$ cat config.mk
export PLATFORM = asap7
export DESIGN_NAME = io_serial_word_rx
export DESIGN_NICKNAME = d
export VERILOG_FILES = /design/src/rtl/io_serial_word_rx.sv
export SDC_FILE = /design/constraint.sdc
export NUM_CORES = 1
export LEC_CHECK = 0
export BUFFER_PORTS_ARGS = -buffer_cell BUFx2_ASAP7_75t_R
export CAP_MARGIN = 0
export CORE_ASPECT_RATIO = 0.6
export CORE_MARGIN = 1
export CORE_UTILIZATION = 45
export CORNER = WC
export DETAILED_ROUTE_END_ITERATION = 7
export HOLD_SLACK_MARGIN = 15.0
export PLACE_DENSITY_LB_ADDON = 0.1
export SLEW_MARGIN = 25
export SYNTH_ARGS = -nofsm -noshare
export SYNTH_HDL_FRONTEND = slang
export SYNTH_SLANG_ARGS = --single-unit
$ cat constraint.sdc
# times in ps, capacitances in fF
create_clock -name wb_clk_i -period 800 [get_ports wb_clk_i]
set_input_delay 120 -clock wb_clk_i [delete_from_list [all_inputs] [get_ports wb_clk_i]]
set_output_delay 120 -clock wb_clk_i [all_outputs]
set_load 5 [all_outputs]
$ cat src/rtl/io_serial_word_rx.sv
// Pin-side 3-wire serial word receiver with a small word FIFO.
// Oversamples the host link on wb_clk_i and streams words to the core.
module io_serial_word_rx #(
  parameter int DEPTH  = 4,
  parameter int WORD_W = 32
) (
  input  logic                       wb_clk_i,
  input  logic                       wb_rst_i,
  input  logic                       ser_clk_i,
  input  logic                       ser_cs_n_i,
  input  logic                       ser_dat_i,
  output logic                       ser_rdy_o,
  output logic [3:0]                 pin_oeb_o,
  output logic [WORD_W-1:0]          word_o,
  output logic                       word_valid_o,
  input  logic                       word_ready_i,
  output logic                       frame_err_o,
  output logic                       overflow_o,
  input  logic                       err_clr_i,
  output logic [$clog2(DEPTH):0]     level_o
);

  localparam int AW = $clog2(DEPTH);
  localparam int LW = AW + 1;
  localparam int CW = $clog2(WORD_W);
  localparam logic [LW-1:0] DEPTH_L = LW'(DEPTH);
  localparam logic [CW-1:0] CNT_MAX = CW'(WORD_W - 1);

  typedef enum logic {
    IDLE,
    SHIFT
  } state_e;

  logic clk_s1_q, clk_s2_q, clk_s3_q;
  logic cs_s1_q, cs_s2_q;
  logic dat_s1_q, dat_s2_q;

  state_e            state_q, state_d;
  logic [WORD_W-1:0] shift_q, shift_d;
  logic [CW-1:0]     cnt_q, cnt_d;
  logic [WORD_W-1:0] mem_q [DEPTH];
  logic [WORD_W-1:0] mem_d [DEPTH];
  logic [AW-1:0]     wptr_q, wptr_d;
  logic [AW-1:0]     rptr_q, rptr_d;
  logic [LW-1:0]     level_q, level_d;
  logic              rdy_q, rdy_d;
  logic              ferr_q, ferr_d;
  logic              ovf_q, ovf_d;

  logic              rise, push, frame, full, pop, wr, drop;
  logic [WORD_W-1:0] word_in;

  always_comb begin
    rise    = clk_s2_q & ~clk_s3_q & ~cs_s2_q;
    word_in = {shift_q[WORD_W-2:0], dat_s2_q};
    state_d = state_q;
    shift_d = shift_q;
    cnt_d   = cnt_q;
    push    = 1'b0;
    frame   = 1'b0;
    unique case (state_q)
      IDLE: begin
        if (!cs_s2_q) state_d = SHIFT;
      end
      SHIFT: begin
        if (cs_s2_q) begin
          state_d = IDLE;
          shift_d = '0;
          cnt_d   = '0;
          frame   = (cnt_q != '0);
        end else if (rise) begin
          shift_d = word_in;
          cnt_d   = cnt_q + CW'(1);
          push    = (cnt_q == CNT_MAX);
        end
      end
      default: state_d = IDLE;
    endcase

    full = (level_q == DEPTH_L);
    pop  = (level_q != '0) & word_ready_i;
    // A pop frees the slot the full-FIFO push lands in.
    wr   = push & (~full | pop);
    drop = push & full & ~pop;

    mem_d  = mem_q;
    wptr_d = wptr_q;
    rptr_d = rptr_q;
    if (wr) begin
      mem_d[wptr_q] = word_in;
      wptr_d        = wptr_q + AW'(1);
    end
    if (pop) rptr_d = rptr_q + AW'(1);

    level_d = level_q;
    unique case ({wr, pop})
      2'b10:   level_d = level_q + LW'(1);
      2'b01:   level_d = level_q - LW'(1);
      default: level_d = level_q;
    endcase

    rdy_d  = (level_q < DEPTH_L);
    ferr_d = frame | (ferr_q & ~err_clr_i);
    ovf_d  = drop | (ovf_q & ~err_clr_i);
  end

  always_ff @(posedge wb_clk_i) begin
    if (wb_rst_i) begin
      clk_s1_q <= 1'b0;
      clk_s2_q <= 1'b0;
      clk_s3_q <= 1'b0;
      cs_s1_q  <= 1'b1;
      cs_s2_q  <= 1'b1;
      dat_s1_q <= 1'b0;
      dat_s2_q <= 1'b0;
      state_q  <= IDLE;
      shift_q  <= '0;
      cnt_q    <= '0;
      mem_q    <= '{default: '0};
      wptr_q   <= '0;
      rptr_q   <= '0;
      level_q  <= '0;
      rdy_q    <= 1'b1;
      ferr_q   <= 1'b0;
      ovf_q    <= 1'b0;
    end else begin
      clk_s1_q <= ser_clk_i;
      clk_s2_q <= clk_s1_q;
      clk_s3_q <= clk_s2_q;
      cs_s1_q  <= ser_cs_n_i;
      cs_s2_q  <= cs_s1_q;
      dat_s1_q <= ser_dat_i;
      dat_s2_q <= dat_s1_q;
      state_q  <= state_d;
      shift_q  <= shift_d;
      cnt_q    <= cnt_d;
      mem_q    <= mem_d;
      wptr_q   <= wptr_d;
      rptr_q   <= rptr_d;
      level_q  <= level_d;
      rdy_q    <= rdy_d;
      ferr_q   <= ferr_d;
      ovf_q    <= ovf_d;
    end
  end

  assign word_o       = mem_q[rptr_q];
  assign word_valid_o = (level_q != '0);
  assign level_o      = level_q;
  assign ser_rdy_o    = rdy_q;
  assign frame_err_o  = ferr_q;
  assign overflow_o   = ovf_q;
  assign pin_oeb_o    = 4'b0111;

endmodule

==> results of run 1 <==
kinds of logic after synthesis:
logic type	Yosys count	synth area share [%]
flops	182	40.3
simple gates	282	19.0
xor+xnor	2	0.243
buf+inv	326	16.7
compound gates	275	23.7
other cells	2	0.0664
power groups by stage:
stage | Clock [µW] | Sequential [µW] | Combinational (µW)
finish | 215 | 218 | 20.1
global route | 225 | 218 | 21.4
CTS | 219 | 218 | 20.1
detailed placement | 0 | 224 | 20.1
global placement | 0 | 224 | 20.1
floorplan | 0 | 222 | 20.9
final timing paths:
| kind | from | endpoint | depth (start not counted) |
|---|---|---|---|
| setup / recovery | rptr_q[0]$_SDFFE_PP0P_ | word_o[19] | 5 |
| hold / removal | ser_clk_i | clk_s1_q$_SDFF_PP0_ | 2 |
| setup reg to reg | cnt_q[1]$_SDFFE_PP0P_ | mem_q[115]$_SDFFE_PP0P_ | 7 |
| hold reg to reg | cs_s1_q$_SDFF_PP1_ | cs_s2_q$_SDFF_PP1_ | 1 |
state kept, by name, indices dropped and copies added, names as in the netlist:
name,cells
cnt_q,5
shift_q,31
clk_s3_q,1
level_o,3
dat_s1_q,1
cs_s2_q,1
cs_s1_q,1
dat_s2_q,1
clk_s2_q,1
mem_q,128
frame_err_o,1
rptr_q,2
state_q,1
overflow_o,1
clk_s1_q,1
ser_rdy_o,1
wptr_q,2
per-layer routing:
layer / routed length, µm / track usage (%)
M6: 4 / 0
M4: 116 / 1.87
M5: 56 / 2.31
M2: 1100 / 19.9
M7: 0 / 0
M3: 898 / 12.3
layout make-up:
| class | instances | share of cell area [%] |
|---|---|---|
| clock inverters | 1 | 0.0554 |
| clock buffers | 29 | 5.10 |
| flip-flops and latches | 182 | 40.4 |
| inverters | 114 | 3.84 |
| multi-input cells | 559 | 43.0 |
| well taps | 96 | 2.13 |
| tie cells | 4 | 0.133 |
| repair buffers | 70 | 5.33 |
synth_stat cells, drive strengths merged, types with 5 or more instances:
master,number
NOR2,46
OR3,5
AND2,39
BUF,212
AO21,67
NAND2,166
OR4,9
OAI22,32
OA21,8
DFFHQN,182
OA211,161
OR2,8
INV,114
per-stage QoR:
stage	util, %	total power, µW
detailed placement	43.1	244
global route	46.1	464
global placement	42.9	244
CTS	45.5	456
finish	46.1	453
floorplan	-	243
==> impl_results.md, run 1 <==
* Die width at 24.1 µm
* First-pass GRT wire length at 3.46 mm
* Crit-path max FO at 40
* Die ar. at 368 µm²
* Slew at the pin with the worst max-slew slack at 211 ps
* Clock Path Buffers at 2
* Buffer count from post-CTS setup fixing at 0
* Clk Latency, worst-skew pair at 115 ps
* Commonest non-fill, non-tap cell in the layout: DFFHQNx1
* Via count at 7781
* Place WS at 201 ps
* First drt pass iteration count at 4
* CP cell instances: BUFx2 > NAND2x1 > OA211x2 > AO21x1 > BUFx2
* R2r setup slk at 180 ps
* Switch share at 21.1%
* Final wirelength at 2.18 mm
* WL per Instance at 2.06 µm
* Vias in the first global route at 6802
* Asr flop ratio synth at 0%
* Post-synthesis sequential area ratio at 40.3%
* Maximum vdd drop at 1.68 mV
* Max Fclk at 1.47 GHz
* Cell family with most CP delay: flip-flops
* GRT Util Overall at 7.40%
* HPWL Detailed at 1.29 mm
* Diodes inserted at 0
* Seq cells post-synth at 182
* Placed cells at 1018
* Worst slew margin at 34.0%
* Filler Cells Inserted at 1439
* Final layout net count at 955
* Worst stage delay on the critical path at 181 ps
* # Max-Cap Violations at 0
* Overflow after GRT at 0
* Root buffer cell: BUFx8
* Final-report setup violation count at 0
* Synth area leaders: DFFHQNx1, OA211x2, NAND2x1
* Synth Flop Type: DFFHQNx1
* Commonest cells after routing, fill and taps aside: DFFHQNx1, NAND2x1, OA211x2
* Synth area leader: DFFHQNx1
* Syn. warnings at 1
* Sw Pwr at 95.6 µW
* Post-CTS Hold Buffers at 0
* Fin worst setup slack at 120 ps
* I/O Pins at 50
* Crit path kind: flop to output port
* Synth Cell Area at 132 µm²
* ANT nets after route at 0
* Power share of the sequential group at 48.1%
* RSZ-0062 raised after global routing: no
* Htree depth at 4
* Final period demand of the worst path at 680 ps
* Die height at 15.3 µm
* Final hold vios at 0
* Worst Setup Start Kind: flop
* Port Buf Inserts at 45
* Worst EP required at 680 ps
* Hold Path Class: input pin to flop
* CTS buffer count at 17
* Period utilization at 85.0%
* Crit path DAT at 560 ps
* CTS tree: built
* Starting DRC count in detailed routing at 256
* Logic pwr share at 4.4%
* Number of slew-limit violations in the final report at 0
* Final Cell Area at 132 µm²
* Initial Util at 46.2%
* Placed Area at 123 µm²
* Crit path buf inv count at 2
* Yosys top cell area share at 40.3%
* Sink Count at 182
* Clock network power share at 47.4%
* Final Skew at 10.6 ps
* Cell Count, Final, Fillers Out at 1055
* # DRC at 0
* Via-to-Cell Ratio at 7.38
* Synth unique cells at 29
* Final Wtd Congestion at 0.521
* Site Rows at 48
* Share of layout cells above drive strength 1 at 33.7%
* Outcome: complete, no violations
* PD cells at 3440 nW/µm²
* Sum Neg Setup Slack at 0 ps
* Worst hold slack at 34.9 ps
* Max stage delay cell, worst path: DFFHQNx3
* Post-Synthesis Cells at 1069
* CTS clk-pin slew, worst paths at 19 ps
* Internal power at 355 µW
* Multi-input logic area at 56.6 µm²
* Setup crit end kind: output port
* Syn Area/Cell at 0.123 µm²
* Leak at 1.99 µW
* Core Region at 286 µm²
* Reg area at 53.1 µm²
* Worst path most repeated cell: BUFx2
* Post-CTS sizing at 0
* Largest net degree at the start of global routing at 71
* Layout Area Growth over Synthesis at -0.222%
Power figures use the tool's default switching activity.
==> run 2, diff against run 1 <==
==> constraint.sdc (replaced) <==
# times in ps, capacitances in fF
create_clock -name wb_clk_i -period 600 [get_ports wb_clk_i]
set_input_delay 90 -clock wb_clk_i [delete_from_list [all_inputs] [get_ports wb_clk_i]]
set_output_delay 90 -clock wb_clk_i [all_outputs]
set_load 5 [all_outputs]
==> run 2 against run 1 <==
  * Sequential cell count unchanged
  * Clock power increased by 47%
  * Via count decreased by 0.57%
  * Setup slack got worse by 100 ps
  * Final area increased by 0.45%
  * Total power increased by 40%
  * Critical path depth unchanged
  * Non-clock buffer count increased by 9
  * Sequential power increased by 32%
  * Worst hold slack got worse by 3.2 ps
  * Die area unchanged
  * Clock skew decreased by 1.7 ps
  * Critical path type unchanged
  * Critical endpoint is now word_o[13]
  * Largest power group is now the clock network
  * Highest routed layer is now M5
==> impl_results.md, run 2 (same netlist as run 1, synthesis figures left out) <==
* Outcome: complete, no violations (unchanged)
* Diodes inserted at 0 (unchanged)
* PD cells at 4800 nW/µm² (was 3440 nW/µm²)
* Share of layout cells above drive strength 1 at 34.4% (was 33.7%)
* GRT Util Overall at 7.27% (was 7.40%)
* Commonest cells after routing, fill and taps aside: DFFHQNx1, NAND2x1, OA211x2 (unchanged)
* Clk Latency, worst-skew pair at 114 ps (was 115 ps)
* Sink Count at 182 (unchanged)
* Power share of the sequential group at 45.4% (was 48.1%)
* Final layout net count at 964 (was 955)
* Final Wtd Congestion at 0.525 (was 0.521)
* Final hold vios at 0 (unchanged)
* Largest net degree at the start of global routing at 52 (was 71)
* R2R Path End: mem_q[50]$_SDFFE_PP0P_ (was mem_q[115]$_SDFFE_PP0P_)
* Root buffer cell: BUFx8 (unchanged)
* Final wirelength at 2.17 mm (was 2.18 mm)
* Top Registers: mem_q x128, shift_q x31, cnt_q x5 (unchanged)
* Final-report setup violation count at 0 (unchanged)
* Die ar. at 368 µm² (unchanged)
* Clock Path Buffers at 2 (unchanged)
* CTS clk-pin slew, worst paths at 21 ps (was 19 ps)
* Site Rows at 48 (unchanged)
* Port Buf Inserts at 45 (unchanged)
* Via count at 7737 (was 7781)
* Final period demand of the worst path at 581 ps
* R2r setup slk at 58 ps (was 180 ps)
* Fin worst setup slack at 18.8 ps (was 120 ps)
* Vias in the first global route at 6593 (was 6802)
* Starting DRC count in detailed routing at 204 (was 256)
* WHS Path Cells at 3 (was 2)
* Layout Area Growth over Synthesis at 0.232% (was -0.222%)
* Period utilization at 96.9%
* Hold Path Class: input pin to flop (unchanged)
* Clock network power share at 49.8% (was 47.4%)
* # DRC at 0 (unchanged)
* Initial Util at 46.2% (unchanged)
* Crit path buf inv count at 2 (unchanged)
* Crit path DAT at 491 ps (was 560 ps)
* Core Region at 286 µm² (unchanged)
* Logic pwr share at 4.8% (was 4.4%)
* # Max-Cap Violations at 0 (unchanged)
* CTS buffer count at 17 (unchanged)
* FF-to-FF Start: cnt_q[1]$_SDFFE_PP0P_ (unchanged)
* Commonest non-fill, non-tap cell in the layout: DFFHQNx1 (unchanged)
* Worst stage delay on the critical path at 157 ps (was 181 ps)
* Reg2reg path depth at 6 (was 7)
* Max reg flops at 128 (unchanged)
* Sum Neg Setup Slack at 0 ps (unchanged)
* Htree depth at 4 (unchanged)
* Max Fclk at 1.72 GHz
* Max stage delay cell, worst path: DFFHQNx3 (unchanged)
* Hold Path End: dat_s1_q$_SDFF_PP0_ (was clk_s1_q$_SDFF_PP0_)
* CP cell instances: BUFx6f > NAND2x1 > OA211x2 > AO21x1 > BUFx2 (was BUFx2 > NAND2x1 > OA211x2 > AO21x1 > BUFx2)
* Overflow after GRT at 0 (unchanged)
* Worst Setup Start Kind: flop (unchanged)
* Leak at 1.98 µW (was 1.99 µW)
* Worst EP required at 510 ps (was 680 ps)
* Final Skew at 8.94 ps (was 10.6 ps)
* Slew at the pin with the worst max-slew slack at 215 ps (was 211 ps)
* Crit path kind: flop to output port (unchanged)
* Sw Pwr at 133 µW (was 95.6 µW)
* ANT nets after route at 0 (unchanged)
* Worst slew margin at 32.9% (was 34.0%)
* Crit-path max FO at 27 (was 40)
* Largest reg by FF count: mem_q (unchanged)
* Setup crit end kind: output port (unchanged)
* Cell family with most CP delay: flip-flops (unchanged)
* Die height at 15.3 µm (unchanged)
* Maximum vdd drop at 3.68 mV (was 1.68 mV)
* I/O Pins at 50 (unchanged)
* Hold Path Origin: ser_dat_i (was ser_clk_i)
* Number of slew-limit violations in the final report at 0 (unchanged)
* Critical path depth at 5 (unchanged)
* First drt pass iteration count at 4 (unchanged)
* RSZ-0062 raised after global routing: no (unchanged)
* Die width at 24.1 µm (unchanged)
* Via-to-Cell Ratio at 7.26 (was 7.38)
* First-pass GRT wire length at 3.40 mm (was 3.46 mm)
* Internal power at 499 µW (was 355 µW)
* CTS tree: built (unchanged)
* Place WS at 76.9 ps (was 201 ps)
* HPWL Detailed at 1.32 mm (was 1.29 mm)
* WL per Instance at 2.03 µm (was 2.06 µm)
* Switch share at 21.0% (was 21.1%)
## run 2: layer usage
| layer | vias up | GRT usage (%) | routed length, µm |
|---|---|---|---|
| M1 | 3169 | - | - |
| M2 | 4258 | 20.2 | 1130 |
| M3 | 254 | 11.6 | 882 |
| M4 | 56 | 1.97 | 107 |
| M5 | 0 | 2.06 | 46 |
| M6 | 0 | 0 | 0 |
| M7 | - | 0 | 0 |
## run 2: worst max-delay path by stage
stage	startpoint	endpoint	slack, ps
floorplan	cnt_q[1]$_SDFFE_PP0P_	mem_q[76]$_SDFFE_PP0P_	61
global placement	cnt_q[1]$_SDFFE_PP0P_	mem_q[68]$_SDFFE_PP0P_	81
detailed placement	cnt_q[1]$_SDFFE_PP0P_	mem_q[23]$_SDFFE_PP0P_	77
CTS	rptr_q[0]$_SDFFE_PP0P_	word_o[5]	8
global route	rptr_q[0]$_SDFFE_PP0P_	word_o[17]	3
finish	rptr_q[0]$_SDFFE_PP0P_	word_o[13]	19
## run 2: per-stage QoR
stage	util [%]	instances	hold slack (ps)	power, µW	cell area, µm²
after CTS	46.1	1062	26.4	638	132
after detailed placement	43.3	1026	68.0	326	124
after global routing	46.3	1065	27.4	649	132
final	46.3	1065	31.7	635	132
after global placement	43.3	1026	68.4	326	124
after floorplan	-	1071	67.4	323	132
## run 2: power groups by stage
| stage | Clock, µW | Combinational, µW | Sequential (µW) |
|---|---|---|---|
| finish | 316 | 30.7 | 288 |
| global route | 329 | 32.5 | 288 |
| CTS | 320 | 30.8 | 288 |
| detailed placement | 0 | 29.2 | 297 |
| global placement | 0 | 29.1 | 297 |
| floorplan | 0 | 27.3 | 295 |
## run 2: cell type report
class,count,area (µm²)
clock buffers,28,7.36
clock inverters,3,0.248
fillers,1435,153
inverters,114,5.04
multi-input cells,559,56.6
flip-flops and latches,182,53.1
well taps,96,2.80
tie cells,4,0.175
repair buffers,79,6.78
## run 2: worst register-to-register path, stage delays in order, from the launching register on
cell and delay [ps]:
DFFHQNx1 105, OR3x1 67, OR5x1 95, OR4x1 70, BUFx5 66, NAND2x1 69
OA211x2 45
## run 2: what timing repair did
action / 4_1_cts / 5_1_grt
endpoints found under the setup margin: 15 / 3
setup buffers: 1 / 0
hold endpoints to repair: 5 / 0
resized for setup: 0 / 1
hold buffers: 4 / 0
==> run 3, diff against run 2 <==
--- a/config.mk
+++ b/config.mk
@@ -9,7 +9,7 @@
 export CAP_MARGIN = 0
 export CORE_ASPECT_RATIO = 0.6
 export CORE_MARGIN = 1
-export CORE_UTILIZATION = 45
+export CORE_UTILIZATION = 46
 export CORNER = WC
 export DETAILED_ROUTE_END_ITERATION = 7
 export HOLD_SLACK_MARGIN = 15.0
@@ -18,3 +18,4 @@
 export SYNTH_ARGS = -nofsm -noshare
 export SYNTH_HDL_FRONTEND = slang
 export SYNTH_SLANG_ARGS = --single-unit
+export TNS_END_PERCENT = 100
==> run 3 against run 2 <==
  * Maximum frequency grew 0.46%
  * First-iteration DRC count shrank 18%
  * Non-clock buffer count shrank 3
  * Global-route usage grew 0.30 points
  * Clock-buffer cell count grew 2
  * Sequential power is essentially flat
  * Die area shrank 1.9%
  * Critical path type unchanged
  * Highest routed layer unchanged
==> impl_results.md, run 3 (same netlist as run 1, synthesis figures left out) <==
* Outcome: complete, no violations (unchanged)
* Power share of the sequential group at 47.4% (was 45.4%)
* CTS buffer count at 17 (unchanged)
* Site Rows at 48 (unchanged)
* Final Wtd Congestion at 0.529 (was 0.525)
* First-pass GRT wire length at 3.47 mm (was 3.40 mm)
* # Max-Cap Violations at 0 (unchanged)
* Slew at the pin with the worst max-slew slack at 227 ps (was 215 ps)
* Number of slew-limit violations in the final report at 0 (unchanged)
* Via-to-Cell Ratio at 7.24 (was 7.26)
* Root buffer cell: BUFx8 (unchanged)
* Internal power at 477 µW (was 499 µW)
* Diodes inserted at 0 (unchanged)
* Die height at 15.1 µm (was 15.3 µm)
* Final-report setup violation count at 0 (unchanged)
* Cell family with most CP delay: flip-flops (unchanged)
* Crit-path max FO at 32 (was 27)
* Maximum vdd drop at 2.84 mV (was 3.68 mV)
* Top Registers: mem_q x128, shift_q x31, cnt_q x5 (unchanged)
* R2r setup slk at 27 ps (was 58 ps)
* RSZ-0062 raised after global routing: no (unchanged)
* Clock network power share at 47.6% (was 49.8%)
* Sum Neg Setup Slack at 0 ps (unchanged)
* Overflow after GRT at 0 (unchanged)
* Max reg flops at 128 (unchanged)
* Max stage delay cell, worst path: DFFHQNx3 (unchanged)
* GRT Util Overall at 7.56% (was 7.27%)
* # DRC at 0 (unchanged)
* Final period demand of the worst path at 579 ps (was 581 ps)
* Setup crit end kind: output port (unchanged)
* Sink Count at 182 (unchanged)
* HPWL Detailed at 1.30 mm (was 1.32 mm)
* WL per Instance at 2.06 µm (was 2.03 µm)
* Leak at 1.95 µW (was 1.98 µW)
* Htree depth at 4 (unchanged)
* Max Fclk at 1.73 GHz (was 1.72 GHz)
* Logic pwr share at 5.0% (was 4.8%)
* Port Buf Inserts at 45 (unchanged)
* Period utilization at 96.4% (was 96.9%)
* Starting DRC count in detailed routing at 168 (was 204)
* I/O Pins at 50 (unchanged)
* Hold Path Class: input pin to flop (unchanged)
* Worst Setup Start Kind: flop (unchanged)
* Largest net degree at the start of global routing at 66 (was 52)
* Worst EP required at 510 ps (about the same)
* Final Skew at 11.5 ps (was 8.94 ps)
* Crit path buf inv count at 2 (unchanged)
* Final layout net count at 961 (was 964)
* Via count at 7688 (was 7737)
* Vias in the first global route at 6872 (was 6593)
* Crit path DAT at 489 ps (was 491 ps)
* Sw Pwr at 128 µW (was 133 µW)
* Layout Area Growth over Synthesis at -0.664% (was 0.232%)
* Post-CTS sizing at 0 (unchanged)
* Clk Latency, worst-skew pair at 116 ps (was 114 ps)
* Fin util at 46.3% (about the same)
* Commonest cells after routing, fill and taps aside: DFFHQNx1, NAND2x1, OA211x2 (unchanged)
* Final wirelength at 2.18 mm (was 2.17 mm)
* ANT nets after route at 0 (unchanged)
* Worst slew margin at 29.1% (was 32.9%)
* Clock Path Buffers at 2 (unchanged)
* First drt pass iteration count at 4 (unchanged)
* Switch share at 21.1% (was 21.0%)
* Commonest non-fill, non-tap cell in the layout: DFFHQNx1 (unchanged)
* Die width at 23.9 µm (was 24.1 µm)
* PD cells at 4640 nW/µm² (was 4800 nW/µm²)
* Final hold vios at 0 (unchanged)
* Initial Util at 46.6% (was 46.2%)
* CP cell instances: BUFx5 > NAND2x1 > OA211x2 > AO21x1 > BUFx2 (was BUFx6f > NAND2x1 > OA211x2 > AO21x1 > BUFx2)
* CTS tree: built (unchanged)
* Largest reg by FF count: mem_q (unchanged)
* CTS clk-pin slew, worst paths at 20 ps (was 21 ps)
* Worst stage delay on the critical path at 137 ps (was 157 ps)
* Die ar. at 360 µm² (was 368 µm²)
* Share of layout cells above drive strength 1 at 34.2% (was 34.4%)
* Core Region at 283 µm² (was 286 µm²)
* Crit path kind: flop to output port (unchanged)
run 3: changes by cell type in the layout (fill, tap and decap cells not counted):
cell / previous run / this run
BUFx2: 64 / 69
BUFx24: 2 / 0
INVx5: 1 / 0
BUFx6f: 11 / 9
BUFx3: 3 / 2
INVx3: 2 / 1
BUFx4f: 4 / 3
run 3: what timing repair did:
| action | 4_1_cts | 5_1_grt |
|---|---|---|
| setup buffers | 1 | 5 |
| hold buffers | 4 | 0 |
| setup endpoints to repair | 23 | 11 |
| hold endpoints to repair | 5 | 0 |
run 3: worst reg2reg max path, delay by kind of cell, from the launching register on:
kind / cells / stage delay [ps]
DFF: 1 / 107
AOI/OAI and AO/OA: 1 / 47
and+or+nand+nor: 4 / 336
buffers and inverters: 1 / 54
run 3: through the flow:
step	setup slack (ps)	cells	power [µW]	hold slack (ps)	instance area [µm²]
after global routing	5.64	1062	622	24.9	131
final	21.4	1062	607	30.5	131
after global placement	78.0	1021	325	67.6	123
after floorplan	61.4	1071	323	67.4	132
after detailed placement	73.0	1021	325	67.9	123
after CTS	8.65	1057	611	24.7	131
run 3: final timing paths:
check                         start                      to  depth (start not counted)
min reg2reg      cs_s1_q$_SDFF_PP1_      cs_s2_q$_SDFF_PP1_                          1
min                       ser_clk_i     clk_s1_q$_SDFF_PP0_                          3
max reg2reg   cnt_q[1]$_SDFFE_PP0P_  mem_q[32]$_SDFFE_PP0P_                          6
max          rptr_q[0]$_SDFFE_PP0P_               word_o[3]                          5
run 3: routing by layer:
| metal | global-route usage (%) | wire length, µm |
|---|---|---|
| M7 | 0 | 0 |
| M6 | 0 | 0 |
| M5 | 2.33 | 54 |
| M4 | 2.16 | 114 |
| M3 | 12.2 | 881 |
| M2 | 20.7 | 1130 |
run 3: final cells by class:
type	instances	area, µm²
fill	1444	152
multi-input combinational	559	56.6
sequential	182	53.1
clock buffer	30	6.78
timing repair buffer	76	6.36
inverter	114	5.04
tap	96	2.80
tie	4	0.175
clock inverter	1	0.0729
run 3: power groups by stage:
stage,clock network (µW),registers [µW],logic [µW]
2_1_floorplan,0,295,27.3
3_3_place_gp,0,297,28.5
3_5_place_dp,0,297,28.4
4_1_cts,293,288,29.8
5_1_grt,302,287,32.4
6_report,289,288,30.7
